==> config.mk <==
export PLATFORM = asap7
export DESIGN_NAME = recorder_controller
export DESIGN_NICKNAME = d
export VERILOG_FILES = /design/src/rtl/recorder_pkg.sv /design/src/rtl/recorder_controller_edge.sv /design/src/rtl/recorder_controller.sv
export SDC_FILE = /design/constraint.sdc
export NUM_CORES = 1
export LEC_CHECK = 0
export BUFFER_PORTS_ARGS = -buffer_cell BUFx4_ASAP7_75t_R
export CORE_UTILIZATION = 60
export CORNER = WC
export CTS_CLUSTER_DIAMETER = 50
export DETAILED_ROUTE_END_ITERATION = 10
export PLACE_DENSITY = 0.82
export SLEW_MARGIN = 20
export SYNTH_ARGS = -nofsm -noshare
export SYNTH_HDL_FRONTEND = slang
export SYNTH_SLANG_ARGS = --single-unit
==> constraint.sdc <==
# times in ps, capacitances in fF
create_clock -name clock_i -period 780 [get_ports clock_i]
set_input_delay 39 -clock clock_i [delete_from_list [all_inputs] [get_ports clock_i]]
set_output_delay 39 -clock clock_i [all_outputs]
set_load 5 [all_outputs]
==> src/rtl/recorder_pkg.sv <==
// Shared constants for the recorder controller: FSM state encoding and
// default geometry of the clip memory.
package recorder_pkg;

  localparam int DEF_CLIP_AW  = 13;
  localparam int DEF_SAMPLE_W = 12;

  localparam logic [1:0] ST_IDLE = 2'd0;
  localparam logic [1:0] ST_REC  = 2'd1;
  localparam logic [1:0] ST_PLAY = 2'd2;

endpackage

==> src/rtl/recorder_controller_edge.sv <==
// Rising-edge detector for a synchronized button level. The first clock after
// reset only captures the level, so a button held through reset never fires.
module edge_detect (
  input  logic clock_i,
  input  logic reset,
  input  logic level,
  output logic rise
);

  logic prev;
  logic armed;

  always_ff @(posedge clock_i or posedge reset) begin
    if (reset) begin
      prev  <= 1'b0;
      armed <= 1'b0;
    end else begin
      prev  <= level;
      armed <= 1'b1;
    end
  end

  assign rise = armed & level & ~prev;

endmodule

==> src/rtl/recorder_controller.sv <==
// Two-clip audio recorder controller: records mic samples into a clip region
// of memory on each sample tick and plays them back up to the stored length.
module recorder_controller
  import recorder_pkg::*;
#(
  parameter int CLIP_AW  = DEF_CLIP_AW,
  parameter int SAMPLE_W = DEF_SAMPLE_W
) (
  input  logic                clock_i,
  input  logic                Reset,
  input  logic                Record,
  input  logic                Play,
  input  logic                Clip_no_r,
  input  logic                Clip_no_p,
  input  logic                sample_tick,
  input  logic [SAMPLE_W-1:0] mic_sample,
  output logic [CLIP_AW:0]    mem_addr,
  output logic                mem_we,
  output logic [SAMPLE_W-1:0] mem_wdata,
  output logic                mem_re,
  output logic                recording,
  output logic                playing,
  output logic                done
);

  localparam int               CLIP_LEN = 2 ** CLIP_AW;
  localparam logic [CLIP_AW:0] LEN_FULL = CLIP_LEN[CLIP_AW:0];
  localparam logic [CLIP_AW-1:0] OFF_LAST = '1;

  logic [1:0]         state;
  logic               clip;
  logic [CLIP_AW-1:0] offset;
  logic [CLIP_AW:0]   len0;
  logic [CLIP_AW:0]   len1;
  logic               rec_rise;
  logic               play_rise;
  logic [CLIP_AW:0]   sel_len;
  logic               play_last;

  edge_detect u_rec_edge (
    .clock_i (clock_i),
    .reset   (Reset),
    .level   (Record),
    .rise    (rec_rise)
  );

  edge_detect u_play_edge (
    .clock_i (clock_i),
    .reset   (Reset),
    .level   (Play),
    .rise    (play_rise)
  );

  assign sel_len   = clip ? len1 : len0;
  assign play_last = ({1'b0, offset} == (sel_len - 1'b1));

  // Strobes default low each cycle; only the active state raises them.
  always_ff @(posedge clock_i or posedge Reset) begin
    if (Reset) begin
      state     <= ST_IDLE;
      clip      <= 1'b0;
      offset    <= '0;
      len0      <= '0;
      len1      <= '0;
      mem_addr  <= '0;
      mem_we    <= 1'b0;
      mem_wdata <= '0;
      mem_re    <= 1'b0;
      recording <= 1'b0;
      playing   <= 1'b0;
      done      <= 1'b0;
    end else begin
      mem_we <= 1'b0;
      mem_re <= 1'b0;
      done   <= 1'b0;
      case (state)
        ST_IDLE: begin
          if (rec_rise) begin
            clip      <= Clip_no_r;
            offset    <= '0;
            state     <= ST_REC;
            recording <= 1'b1;
          end else if (play_rise) begin
            clip    <= Clip_no_p;
            offset  <= '0;
            state   <= ST_PLAY;
            playing <= 1'b1;
          end
        end
        ST_REC: begin
          if (!Record) begin
            state     <= ST_IDLE;
            recording <= 1'b0;
            done      <= 1'b1;
            if (clip) len1 <= {1'b0, offset};
            else      len0 <= {1'b0, offset};
          end else if (sample_tick) begin
            mem_we    <= 1'b1;
            mem_addr  <= {clip, offset};
            mem_wdata <= mic_sample;
            offset    <= offset + 1'b1;
            // Clip full: the last slot is being written right now.
            if (offset == OFF_LAST) begin
              state     <= ST_IDLE;
              recording <= 1'b0;
              done      <= 1'b1;
              if (clip) len1 <= LEN_FULL;
              else      len0 <= LEN_FULL;
            end
          end
        end
        ST_PLAY: begin
          if (sel_len == '0) begin
            state   <= ST_IDLE;
            playing <= 1'b0;
            done    <= 1'b1;
          end else if (sample_tick) begin
            mem_re   <= 1'b1;
            mem_addr <= {clip, offset};
            offset   <= offset + 1'b1;
            if (play_last) begin
              state   <= ST_IDLE;
              playing <= 1'b0;
              done    <= 1'b1;
            end
          end
        end
        default: state <= ST_IDLE;
      endcase
    end
  end

endmodule

## After elaboration in Yosys (flattened, before gate mapping)

Index checks and enable logic that the tools add are counted.

| storage, ports and cells | value |
|---|---|
| output and inout port bits | 31 |
| register bits | 78 |
| logic and storage cells | 114 |
| bits of input ports | 19 |

| operators by class | value |
|---|---|
| equality and inequality tests | 19 |
| add/subtract/negate cells | 2 |
| reduce and logical (&&, ||, !) cells | 17 |
| bitwise gates (word level) | 6 |
| muxes and demuxes | 55 |

Operators by type and width:

| cell | count |
|---|---|
| 2-to-1 mux 14 bit | 14 |
| 2-to-1 mux 13 bit | 5 |
| one-hot mux 13 bit (3 select lines) | 1 |
| one-hot mux 14 bit (2 select lines) | 1 |
| 2-to-1 mux 1 bit | 22 |
| inequality test 3 bit, second input constant | 7 |
| AND reduction 5 bit | 4 |
| 2-to-1 mux 2 bit | 8 |
| equality test 13 x 14 -> 1 bit | 1 |
| zero test 14 bit | 1 |
| subtractor 14 x 1 -> 14 bit, second input constant | 1 |
| adder 13 x 1 -> 13 bit, second input constant | 1 |
| equality test 13 bit, second input constant | 1 |
| inequality test 2 bit, second input constant | 6 |
| nonzero test 2 bit | 5 |
| AND reduction 4 bit | 2 |
| one-hot mux 1 bit (2 select lines) | 3 |
| one-hot mux 2 bit (3 select lines) | 1 |
| AND reduction 3 bit | 2 |
| AND 1 bit | 4 |
| inequality test 2 x 1 -> 1 bit, second input constant | 2 |
| nonzero test 3 bit | 1 |
| equality test 2 x 1 -> 1 bit, second input constant | 1 |
| equality test 2 bit, second input constant | 1 |
| other kinds (3) | 4 |

## Depth between registers and ports, before layout

Gate-level depths: netlist of run 1.

| logic depth | value |
|---|---|
| word-level depth | 7 |
| mapped depth | 12 |
| mapped depth without buffers | 8 |

## Modules after synthesis

Synthesis of run 1 repeated with hierarchy kept, for this count alone.

| second synthesis, totals | value |
|---|---|
| cell total of the unflattened synthesis | 450 |
| area, all modules | 64.239 µm² |

By module, submodules not included:

| module | sequential area each (µm²) | area an instance (µm²) | cells an instance | times used |
|---|---|---|---|---|
| recorder_controller | 28.431 | 62.227 | 438 | 1 |
| edge_detect | 0.758 | 1.006 | 6 | 2 |

## Least setup slack after synthesis of run 1

OpenSTA, ideal clock, no wires.

| path | value |
|---|---|
| path type | reg-to-reg |
| from | register clip |
| to | register offset[6] |
| setup time | 33.9 ps |
| path buffers | 4 |
| setup slack | 180.5 ps |
| required time | 746.1 ps |
| arrival time | 565.6 ps |
| cell stages (with the launch flop) | 13 |
| period minus slack after synthesis | 599.5 ps |
| cell sequence | DFFASRHQNx1 BUFx6f AND2x2 AO21x1 BUFx6f AND3x1 BUFx3 AND5x1 AO21x2 BUFx6f OR4x1 XOR2x2 AND2x2 |

| on the way | value |
|---|---|
| cells in the longest elaborated chain, start to end | 4 |

Ends and longest elaborated chain:

| item | RTL line | text |
|---|---|---|
| start: declaration | recorder_controller.sv:31 | `logic clip;` |
| start signal: assignment | recorder_controller.sv:79 | `clip <= Clip_no_r;` |
| start signal: assignment | recorder_controller.sv:84 | `clip <= Clip_no_p;` |
| 2-to-1 mux 14 bit | recorder_controller.sv:54 | `assign sel_len = clip ? len1 : len0;` |
| zero test 14 bit | recorder_controller.sv:113 | `if (sel_len == '0) begin` |
| inequality test 2 bit (no source line) | - |  |
| AND reduction 4 bit (no source line) | - |  |
| end signal: assignment | recorder_controller.sv:101 | `offset <= offset + 1'b1;` |
| end signal: assignment | recorder_controller.sv:120 | `offset <= offset + 1'b1;` |
| end: declaration | recorder_controller.sv:32 | `logic [CLIP_AW-1:0] offset;` |

Every way passes these cells.
A chain may end at the register's enable or synchronous reset.

## Worst setup path in the final report of run 1

| path | value |
|---|---|
| from | register clip |
| to | register offset[2] |

The elaborated chain is that of the path after synthesis.

==> flow_metrics.tcl, run 1 <==
set metrics [dict create \
    grt_pass1_wl_um 1910 \
    cts_num_sinks 78 \
    crit_path_end_kind "register" \
    irDropWorstVdd_v 0.00308 \
    grt_max_degree 50 \
    path_clk_slew_ps 55 \
    cts_setup_buffers 0 \
    regToRegSetupSlack_ps 84 \
    placementRows 38 \
    crit_type "reg2reg" \
    gp_congestion 0.582 \
    fin_nets 612 \
    ant_nets 0 \
    final_common_cell "TIEHIx1" \
    min_period_ps 696 \
    syn_inst 463 \
    via_count 4479 \
    skew_ps 11.0 \
    design_area_um2 76.5 \
    start_util_pct 61.5 \
    slew_headroom_pct 29.9 \
    cp.required_ps 852 \
    overflow 0 \
    ys_async_sr_fraction_pct 100 \
    ys_warn_count 1 \
    wl_per_cell_um 1.73 \
    track_usage_pct 9.55 \
    cp.arrival_ps 768 \
    p_per_area_nw_per_um2 6270 \
    finalHoldViolations 0 \
    ctsHoldBuffers 18 \
    drv_slew 0 \
    synth.avg_cell_area_um2 0.141 \
    grt_setup_unrepaired "false" \
    whs_ps 13.0 \
    drt_iter0_drc 59 \
    drive_gt1_share_pct 38.5 \
    ys.flop_type "DFFASRHQNx1" \
    dieArea_um2 155 \
    dpl-instance-area_um2 73.7 \
    cts_resized 0 \
    routed-wl-m4_um 126 \
    clk_path_buf_depth 2 \
    drv_cap 0 \
    timing.final.crit_share_pct 89.2 \
    pre_cts_ws_ps 102 \
    top_layer_used "M5" \
    antennaDiodeCount 0 \
    core_um2 106 \
    num_io_pins 50 \
    dieWidth_um 12.4 \
    synth_top_area_cell "DFFASRHQNx1" \
    critPathMaxFanout 20 \
    ctsHtreeMaxLevel 3 \
    fmax_mhz 1440 \
    io_buffers 49 \
    m3_wirelength_um 598 \
    drt-pass1-iter-count 4 \
    synth_area_um2 65.4 \
    synth.distinct_cells 32 \
    yosysTopAreaCellShare_pct 45.2 \
    tns_ps 0 \
    drc 0 \
    cts_tree "built" \
    status "finished clean" \
    m2Wirelength_um 406 \
    dieHeight_um 12.4 \
    p_total_mw 0.479 \
    grt_pass1_vias 4099 \
    layout_common_cells "TIEHIx1 (79), DFFASRHQNx1 (78), OA21x2 (56)" \
    worstSetupStartpointType "register" \
    cts_made_buffers 9 \
    finalWorstSetupSlack_ps 84.4 \
    ys_ff_latch 78 \
    syn2layout_area_growth_pct 16.9 \
    clk_latency_ps 102 \
    seq_area_frac_synth_pct 45.2 \
    worst_slew_pin_slew_ps 224 \
    netlist_top_cells_area "DFFASRHQNx1 (45%), OA21x2 (8.7%), NAND2x1 (7.0%), AND2x2 (4.5%), XNOR2x2 (4.2%)" \
    cts-root-buf "BUFx2" \
    leakage_nw 758 \
    vias_per_cell 6.65 \
    setup_viol 0 \
    wl_um 1160 \
    worstHoldPathType "in2reg" \
    hpwlAfterDp_um 835 \
]
per-layer routing:
metal | global-route usage (%) | up-vias
M2 | 21.8 | 2468
M5 | 3.16 | 0
M3 | 19.7 | 287
M4 | 2.29 | 40
M1 | - | 1684
M6 | 0 | 0
M7 | 0 | -
layout make-up:
cell class	count	area, um2
Clock buffer	14	1.28
Inverter	47	2.10
Timing Repair Buffer	73	6.77
Clock inverter	2	0.160
Sequential cell	78	29.6
Fill cell	539	29.9
Multi-Input combinational cell	305	30.9
Tap cell	76	2.22
Tie cell	79	3.46
power by group:
group | total, mW | internal, mW | leakage (nW) | switching (mW)
Combinational | 0.260 | 0.131 | 543 | 0.129
Clock | 0.0521 | 0.0213 | 22.3 | 0.0308
Sequential | 0.167 | 0.142 | 193 | 0.0248
Total | 0.479 | 0.294 | 758 | 0.184
worst max-delay path, cell delays in order, from the launching register on:
cell,delay [ps]
DFFASRHQNx1,104
BUFx3,63
AND2x2,47
AO32x1,67
AND3x1,93
AND5x1,89
AO21x2,71
OR3x1,54
XOR2x2,40
AND2x2,28
cell usage after synthesis, types with 2 or more instances:
cell / count
NOR2x1: 26
XNOR2x2: 17
OA21x2: 56
NAND2x2: 2
OR5x1: 5
AOI21x1: 3
BUFx3: 8
AND2x2: 34
AND5x1: 3
BUFx6f: 5
AO221x1: 2
BUFx2: 19
OR4x1: 5
NAND2x1: 52
AND4x1: 10
NOR3x1: 2
XOR2x2: 8
INVx1: 46
DFFASRHQNx1: 78
OR2x2: 18
AO21x1: 23
OAI21x1: 8
OR3x1: 8
AND3x1: 15
AO32x1: 3
through the flow:
step | utilization (%) | instances
final | 71.9 | 674
after global routing | 71.9 | 674
after CTS | 71.9 | 674
after detailed placement | 69.3 | 640
after global placement | 69.3 | 640
after floorplan | - | 541
state kept, by name (all words and copies together), names as in the netlist, 2 cells and up:
signal / flops
offset: 13
state: 2
mem_addr: 14
len1: 14
mem_wdata: 12
len0: 14
path summary, 6_finish.rpt:
path	from	end	cells past startpoint
worst max-delay path	clip	offset[2]	9
worst min-delay path	Clip_no_p	clip	3
worst max register to register	clip	offset[2]	9
worst min register to register	recording	recording	2
max in group asynchronous	Reset	len1[4]	4
min in group asynchronous	Reset	u_play_edge.armed	3
cells by family after synthesis:
kind of cell / Yosys count / share of synthesized area [%]
AOI/OAI and AO/OA: 98 / 15.4
xor gates and xnor gates: 25 / 6.13
buffers and inverters: 79 / 7.46
DFF: 78 / 45.2
other: 1 / 0.0668
and+or+nand+nor: 182 / 25.7
No activity file was read; power rests on OpenSTA's default activity.
==> run 2: changes to the inputs <==
--- a/config.mk
+++ b/config.mk
@@ -6,6 +6,7 @@
 export NUM_CORES = 1
 export LEC_CHECK = 0
 export BUFFER_PORTS_ARGS = -buffer_cell BUFx4_ASAP7_75t_R
+export CORE_MARGIN = 1.5
 export CORE_UTILIZATION = 60
 export CORNER = WC
 export CTS_CLUSTER_DIAMETER = 50
==> constraint.sdc (replaced) <==
# times in ps, capacitances in fF
create_clock -name clock_i -period 780 [get_ports clock_i]
set_input_delay 39 -clock clock_i [delete_from_list [all_inputs] [get_ports clock_i]]
set_output_delay 39 -clock clock_i [all_outputs]
set_load 0.5 [all_outputs]
==> run 2 against run 1 <==
Net effect:
- die area grew 17%
- design area rose by 0.27%
- first-iteration DRC count increased by 100%
- critical endpoint is now offset[12]
- largest cell class unchanged
==> flow_metrics.tcl, run 2 (synthesis gave the netlist of run 1 again) <==
set metrics [dict create \
    cts_num_sinks 78 \
    ff2ff_path_depth 8 \
    p_switching_mw 0.156 \
    drv_slew 0 \
    reg.largest.list "len0 x14, len1 x14, mem_addr x14" \
    fillers 521 \
    ctsHtreeMaxLevel 3 \
    cts_made_buffers 9 \
    status "finished clean" \
    worstSetupStartpointType "register" \
    wl_um 1180 \
    grt_pass1_vias 4039 \
    io_buffers 49 \
    drt_iter0_drc 118 \
    wl_per_cell_um 1.75 \
    cts-root-buf "BUFx2" \
    fmax_mhz 1410 \
    overflow 0 \
    placementRows 38 \
    fin_nets 613 \
    worstHoldPathType "in2async" \
    critPathBufInv 1 \
    start_util_pct 61.2 \
    path_cells "INVx2 > AO32x1 > AND3x1 > AND5x1 > AO21x2 > OR5x1 > XOR2x2 > AND2x2" \
    cp.arrival_ps 784 \
    pre_cts_ws_ps 81.6 \
    via_count 4450 \
    crit_path_top_delay_cell "DFFASRHQNx1" \
    skew_ps 10.3 \
    regToRegSetupSlack_ps 69 \
    leakage_nw 763 \
    crit_type "reg2reg" \
    groute.layer.m3.usage_pct 16.5 \
    antennaDiodeCount 0 \
    clk_path_buf_depth 2 \
    critPathMaxStageDelay_ps 141 \
    drc 0 \
    critPathMaxFanout 18 \
    grt_max_degree 44 \
    num_io_pins 50 \
    gp_congestion 0.613 \
    final_common_cell "TIEHIx1" \
    track_usage_pct 8.03 \
    finalHoldViolations 0 \
    grt_use_m4_pct 2.02 \
    timing.final.crit_share_pct 91.1 \
    dieWidth_um 13.4 \
    worst_slew_pin_slew_ps 204 \
    dieHeight_um 13.4 \
    grt_setup_unrepaired "false" \
    power_frac_seq_pct 38.0 \
    p_sw_share_pct 35.0 \
    tns_ps 0 \
    path_depth 8 \
    slew_headroom_pct 36.3 \
    layout_common_cells "TIEHIx1 (79), DFFASRHQNx1 (78), OA21x2 (56)" \
    crit_family "simple AND/OR/NAND/NOR gates" \
    setup_viol 0 \
    gr-usage-m2_pct 18.4 \
    internal_power_mw 0.289 \
    drive_gt1_share_pct 38.6 \
    cp.required_ps 853 \
    combPwrFrac_pct 51.1 \
    dieArea_um2 181 \
    hpwlAfterDp_um 853 \
    min_period_ps 711 \
    syn2layout_area_growth_pct 17.2 \
    finalWorstSetupSlack_ps 69.1 \
    path_clk_slew_ps 62 \
    irDropWorstVdd_v 0.00264 \
    vias_per_cell 6.59 \
    clkPwrFrac_pct 10.9 \
    grt_pass1_wl_um 1920 \
    p_per_area_nw_per_um2 5800 \
    drt-pass1-iter-count 2 \
    cts_tree "built" \
    ant_nets 0 \
    drv_cap 0 \
    core_um2 107 \
    clk_latency_ps 101 \
    gr-max-usage-layer "M2" \
    crit_path_end_kind "register" \
]
==> run 2: changes by cell type in the layout (fill, tap and decap cells not counted) <==
| cell | before | now |
|---|---|---|
| INVx5 | 0 | 1 |
| INVx3 | 2 | 4 |
| BUFx8 | 0 | 1 |
| BUFx2 | 35 | 32 |
| BUFx3 | 1 | 0 |
| BUFx6f | 0 | 2 |
| BUFx10 | 2 | 1 |
==> run 2: timing repair <==
item / 4_1_cts / 5_1_grt
gates resized for setup: 0 / 0
hold buffers: 18 / 0
hold endpoints to repair: 56 / 0
setup buffers: 0 / 0
==> run 2: worst reg2reg max path, stage by stage, from the launching register on <==
cell and delay, ps:
DFFASRHQNx1 141, INVx2 78, AO32x1 91, AND3x1 92, AND5x1 88, AO21x2 70, OR5x1 60, XOR2x2 36
AND2x2 28
==> run 2: layout make-up <==
cell class                      instances  area (um2)  share of cell area (%)
Clock inverter                          5       0.408                   0.532
Inverter                               47        2.10                    2.74
Tie cell                               79        3.46                    4.51
Sequential cell                        78        29.6                    38.6
Tap cell                               76        2.22                    2.89
Multi-Input combinational cell        305        30.9                    40.3
Clock buffer                           11       0.904                    1.18
Timing Repair Buffer                   74        7.10                    9.26
==> run 2: path summary, 6_finish.rpt <==
kind,startpoint,endpoint
max in group asynchronous,Reset,len0[5]
min in group clock_i,Clip_no_p,clip
max,clip,offset[12]
min reg2reg,len0[4],len0[4]
min,Reset,u_play_edge.prev
max reg2reg,clip,offset[12]
==> run 2: per-stage QoR <==
step | util [%] | cell area (um2) | power (mW) | hold WS [ps] | instances
floorplan | - | 68.8 | 0.355 | 20.1 | 541
global placement | 68.9 | 73.7 | 0.394 | 59.0 | 639
detailed placement | 68.9 | 73.7 | 0.397 | 59.1 | 639
CTS | 71.4 | 76.3 | 0.446 | 9.31 | 673
global route | 71.7 | 76.7 | 0.462 | 5.04 | 675
finish | 71.7 | 76.7 | 0.445 | 4.46 | 675
==> run 2: metal layers <==
metal | vias to the layer above | wire length, um
M1 | 1686 | -
M2 | 2468 | 458
M5 | 0 | 34
M4 | 41 | 92
M6 | 0 | 0
M7 | - | 0
M3 | 255 | 598
==> run 2: power groups by stage <==
| stage | clock network [mW] | registers, mW | logic, mW |
|---|---|---|---|
| floorplan | 0 | 0.163 | 0.192 |
| CTS | 0.0490 | 0.169 | 0.228 |
| detailed placement | 0 | 0.172 | 0.225 |
| finish | 0.0486 | 0.169 | 0.227 |
| global placement | 0 | 0.172 | 0.222 |
| global route | 0.0520 | 0.172 | 0.239 |
==> run 3: changes to the inputs <==
--- a/config.mk
+++ b/config.mk
@@ -15,4 +15,6 @@
 export SLEW_MARGIN = 20
 export SYNTH_ARGS = -nofsm -noshare
 export SYNTH_HDL_FRONTEND = slang
+export SYNTH_HIERARCHICAL = 1
+export SYNTH_MINIMUM_KEEP_SIZE = 0
 export SYNTH_SLANG_ARGS = --single-unit
==> run 3 against run 2 <==
Net effect:
- clock power grew 18%
- total power is 2.4% lower
- synthesized area shrank 1.8%
- design area decreased by 0.76%
- sequential share of layout area rose by 0.79 points
- core utilization grew 2.1 points
- critical path type unchanged
- largest cell class is now registers
==> flow_metrics.tcl, run 3 <==
set metrics [dict create \
    cts_num_sinks 79 \
    critPathMaxStageDelay_ps 145 \
    crit_type "reg2reg" \
    cts_resized 0 \
    ys_warn_count 34 \
    ys_async_sr_fraction_pct 100 \
    antennaDiodeCount 0 \
    via_count 4427 \
    synth_top_area_cell "DFFASRHQNx1" \
    yosysTopAreaCellShare_pct 46.6 \
    drive_gt1_share_pct 37.5 \
    clkPwrFrac_pct 13.2 \
    cp.required_ps 853 \
    grt_pass1_wl_um 2020 \
    cts-root-buf "BUFx2" \
    pre_cts_ws_ps 101 \
    dieArea_um2 178 \
    fillers 537 \
    cp.arrival_ps 770 \
    dpl-instance-area_um2 72.4 \
    critPathMaxFanout 27 \
    drv_slew 0 \
    setup_viol 0 \
    cts_setup_buffers 0 \
    synth_area_um2 64.2 \
    grt_setup_unrepaired "false" \
    layout_common_cells "TIEHIx1 (81), DFFASRHQNx1 (79), OA21x2 (53)" \
    wl_um 1230 \
    drv_cap 0 \
    clk_path_buf_depth 2 \
    worst_slew_pin_slew_ps 203 \
    vias_per_cell 6.63 \
    ff_latch_area_um2 29.9 \
    tns_ps 0 \
    start_util_pct 62.3 \
    ctsHtreeMaxLevel 3 \
    power_frac_seq_pct 38.7 \
    finalHoldViolations 0 \
    ff2ff_path_depth 7 \
    grt_max_degree 54 \
    synth.distinct_cells 40 \
    synth.avg_cell_area_um2 0.143 \
    status "finished clean" \
    drt-pass1-iter-count 4 \
    timing.final.crit_share_pct 89.3 \
    syn2layout_area_growth_pct 18.5 \
    dieWidth_um 13.3 \
    synthTopCellsByCount "DFFASRHQNx1 (79), OA21x2 (53), INVx1 (49)" \
    path_cells "OR4x1 > OR5x1 > OR5x1 > AOI211x1 > NAND2x2 > NAND2x1 > OA21x2" \
    core_um2 103 \
    worstSetupStartpointType "register" \
    fin_nets 608 \
    p_total_mw 0.434 \
    cts_tree "built" \
    combPwrFrac_pct 48.0 \
    drt_iter0_drc 66 \
    multiInputGateArea_um2 28.8 \
    crit_path_end_kind "register" \
    gp_congestion 0.595 \
    num_io_pins 50 \
    wl_per_cell_um 1.84 \
    design_area_um2 76.1 \
    worstHoldPathType "in2reg" \
    ys.flop_type "DFFASRHQNx1" \
    internal_power_mw 0.288 \
    grt_pass1_vias 4094 \
    fmax_mhz 1440 \
    path_clk_slew_ps 58 \
    seq_area_frac_synth_pct 46.6 \
    leakage_nw 749 \
    syn_inst 450 \
    track_usage_pct 8.63 \
    hpwlAfterDp_um 890 \
    overflow 0 \
    drc 0 \
    p_switching_mw 0.145 \
    crit_path_frequent_cell "OR5x1" \
    ant_nets 0 \
    yosysMostFrequentCell "DFFASRHQNx1" \
    final_common_cell "TIEHIx1" \
    slew_headroom_pct 36.5 \
    crit_path_top_delay_cell "DFFASRHQNx1" \
    io_buffers 49 \
    min_period_ps 697 \
    irDropWorstVdd_v 0.00271 \
    placementRows 37 \
    whs_path_depth 3 \
    finalWorstSetupSlack_ps 83.4 \
    skew_ps 10.9 \
    clk_latency_ps 101 \
    cts_made_buffers 9 \
    netlist_top_cells_area "DFFASRHQNx1 (47%), OA21x2 (8.4%), NAND2x1 (6.4%), AND2x2 (3.7%), INVx1 (3.3%)" \
    p_per_area_nw_per_um2 5710 \
    p_sw_share_pct 33.5 \
    reg.largest.list "len0 x14, len1 x14, mem_addr x14" \
    ys_ff_latch 79 \
    dieHeight_um 13.3 \
]
## run 3: per-stage QoR
step                      hold slack [ps]  cells  utilization, %
final                                15.1    668            73.9
after global routing                 2.22    668            73.9
after CTS                            9.36    665            73.3
after detailed placement             59.3    628            70.3
after global placement               58.8    628            70.3
after floorplan                      19.8    528               -
## run 3: power by group through the flow
stage	clock [mW]	combinational [mW]	sequential [mW]
floorplan	0	0.170	0.165
detailed placement	0	0.205	0.171
CTS	0.0579	0.208	0.168
global placement	0	0.202	0.170
finish	0.0574	0.209	0.168
global route	0.0615	0.219	0.171
## run 3: metal layers
metal	up-vias	wire length [um]	track usage, %
M1	1654	-	-
M2	2479	444	19.3
M3	257	654	18.2
M4	37	98	1.71
M5	0	33	2.78
M6	0	0	0
M7	-	0	0
## run 3: cell families after synthesis
kind of cell,synth area share (%)
and+or+nand+nor,23.1
AOI/OAI and AO/OA,17.2
buffers and inverters,8.37
DFF,46.6
xor gates and xnor gates,4.52
other,0.204
## run 3: path summary, 6_finish.rpt
check                               start         to  slack (ps)
worst max-delay path            offset[3]    len1[1]          83
worst min-delay path            Clip_no_p       clip          15
worst max register to register  offset[3]    len1[1]          83
worst min register to register    len1[0]    len1[0]          88
max in group asynchronous           Reset   len1[11]         551
min in group asynchronous           Reset  recording          33
## run 3: worst max-delay path: cells and delay by family, from the launching register on
family           cells  cell delay (ps)
AO/OA/AOI/OAI        2              111
flip-flops           1              145
AND/OR/NAND/NOR      5              400
## run 3: final cells by class
type                    count  share of cell area, %
well taps                  74                   2.84
multi-input cells         285                   37.8
tie cells                  81                   4.66
clock buffers              15                   2.05
clock inverters             1                  0.115
repair buffers             81                   10.1
inverters                  52                   3.08
flip-flops and latches     79                   39.3
## run 3: timing repair
item                                    4_1_cts  5_1_grt
endpoints found under the setup margin        0        0
hold buffers                                 21        1
endpoints found under the hold margin        18       12
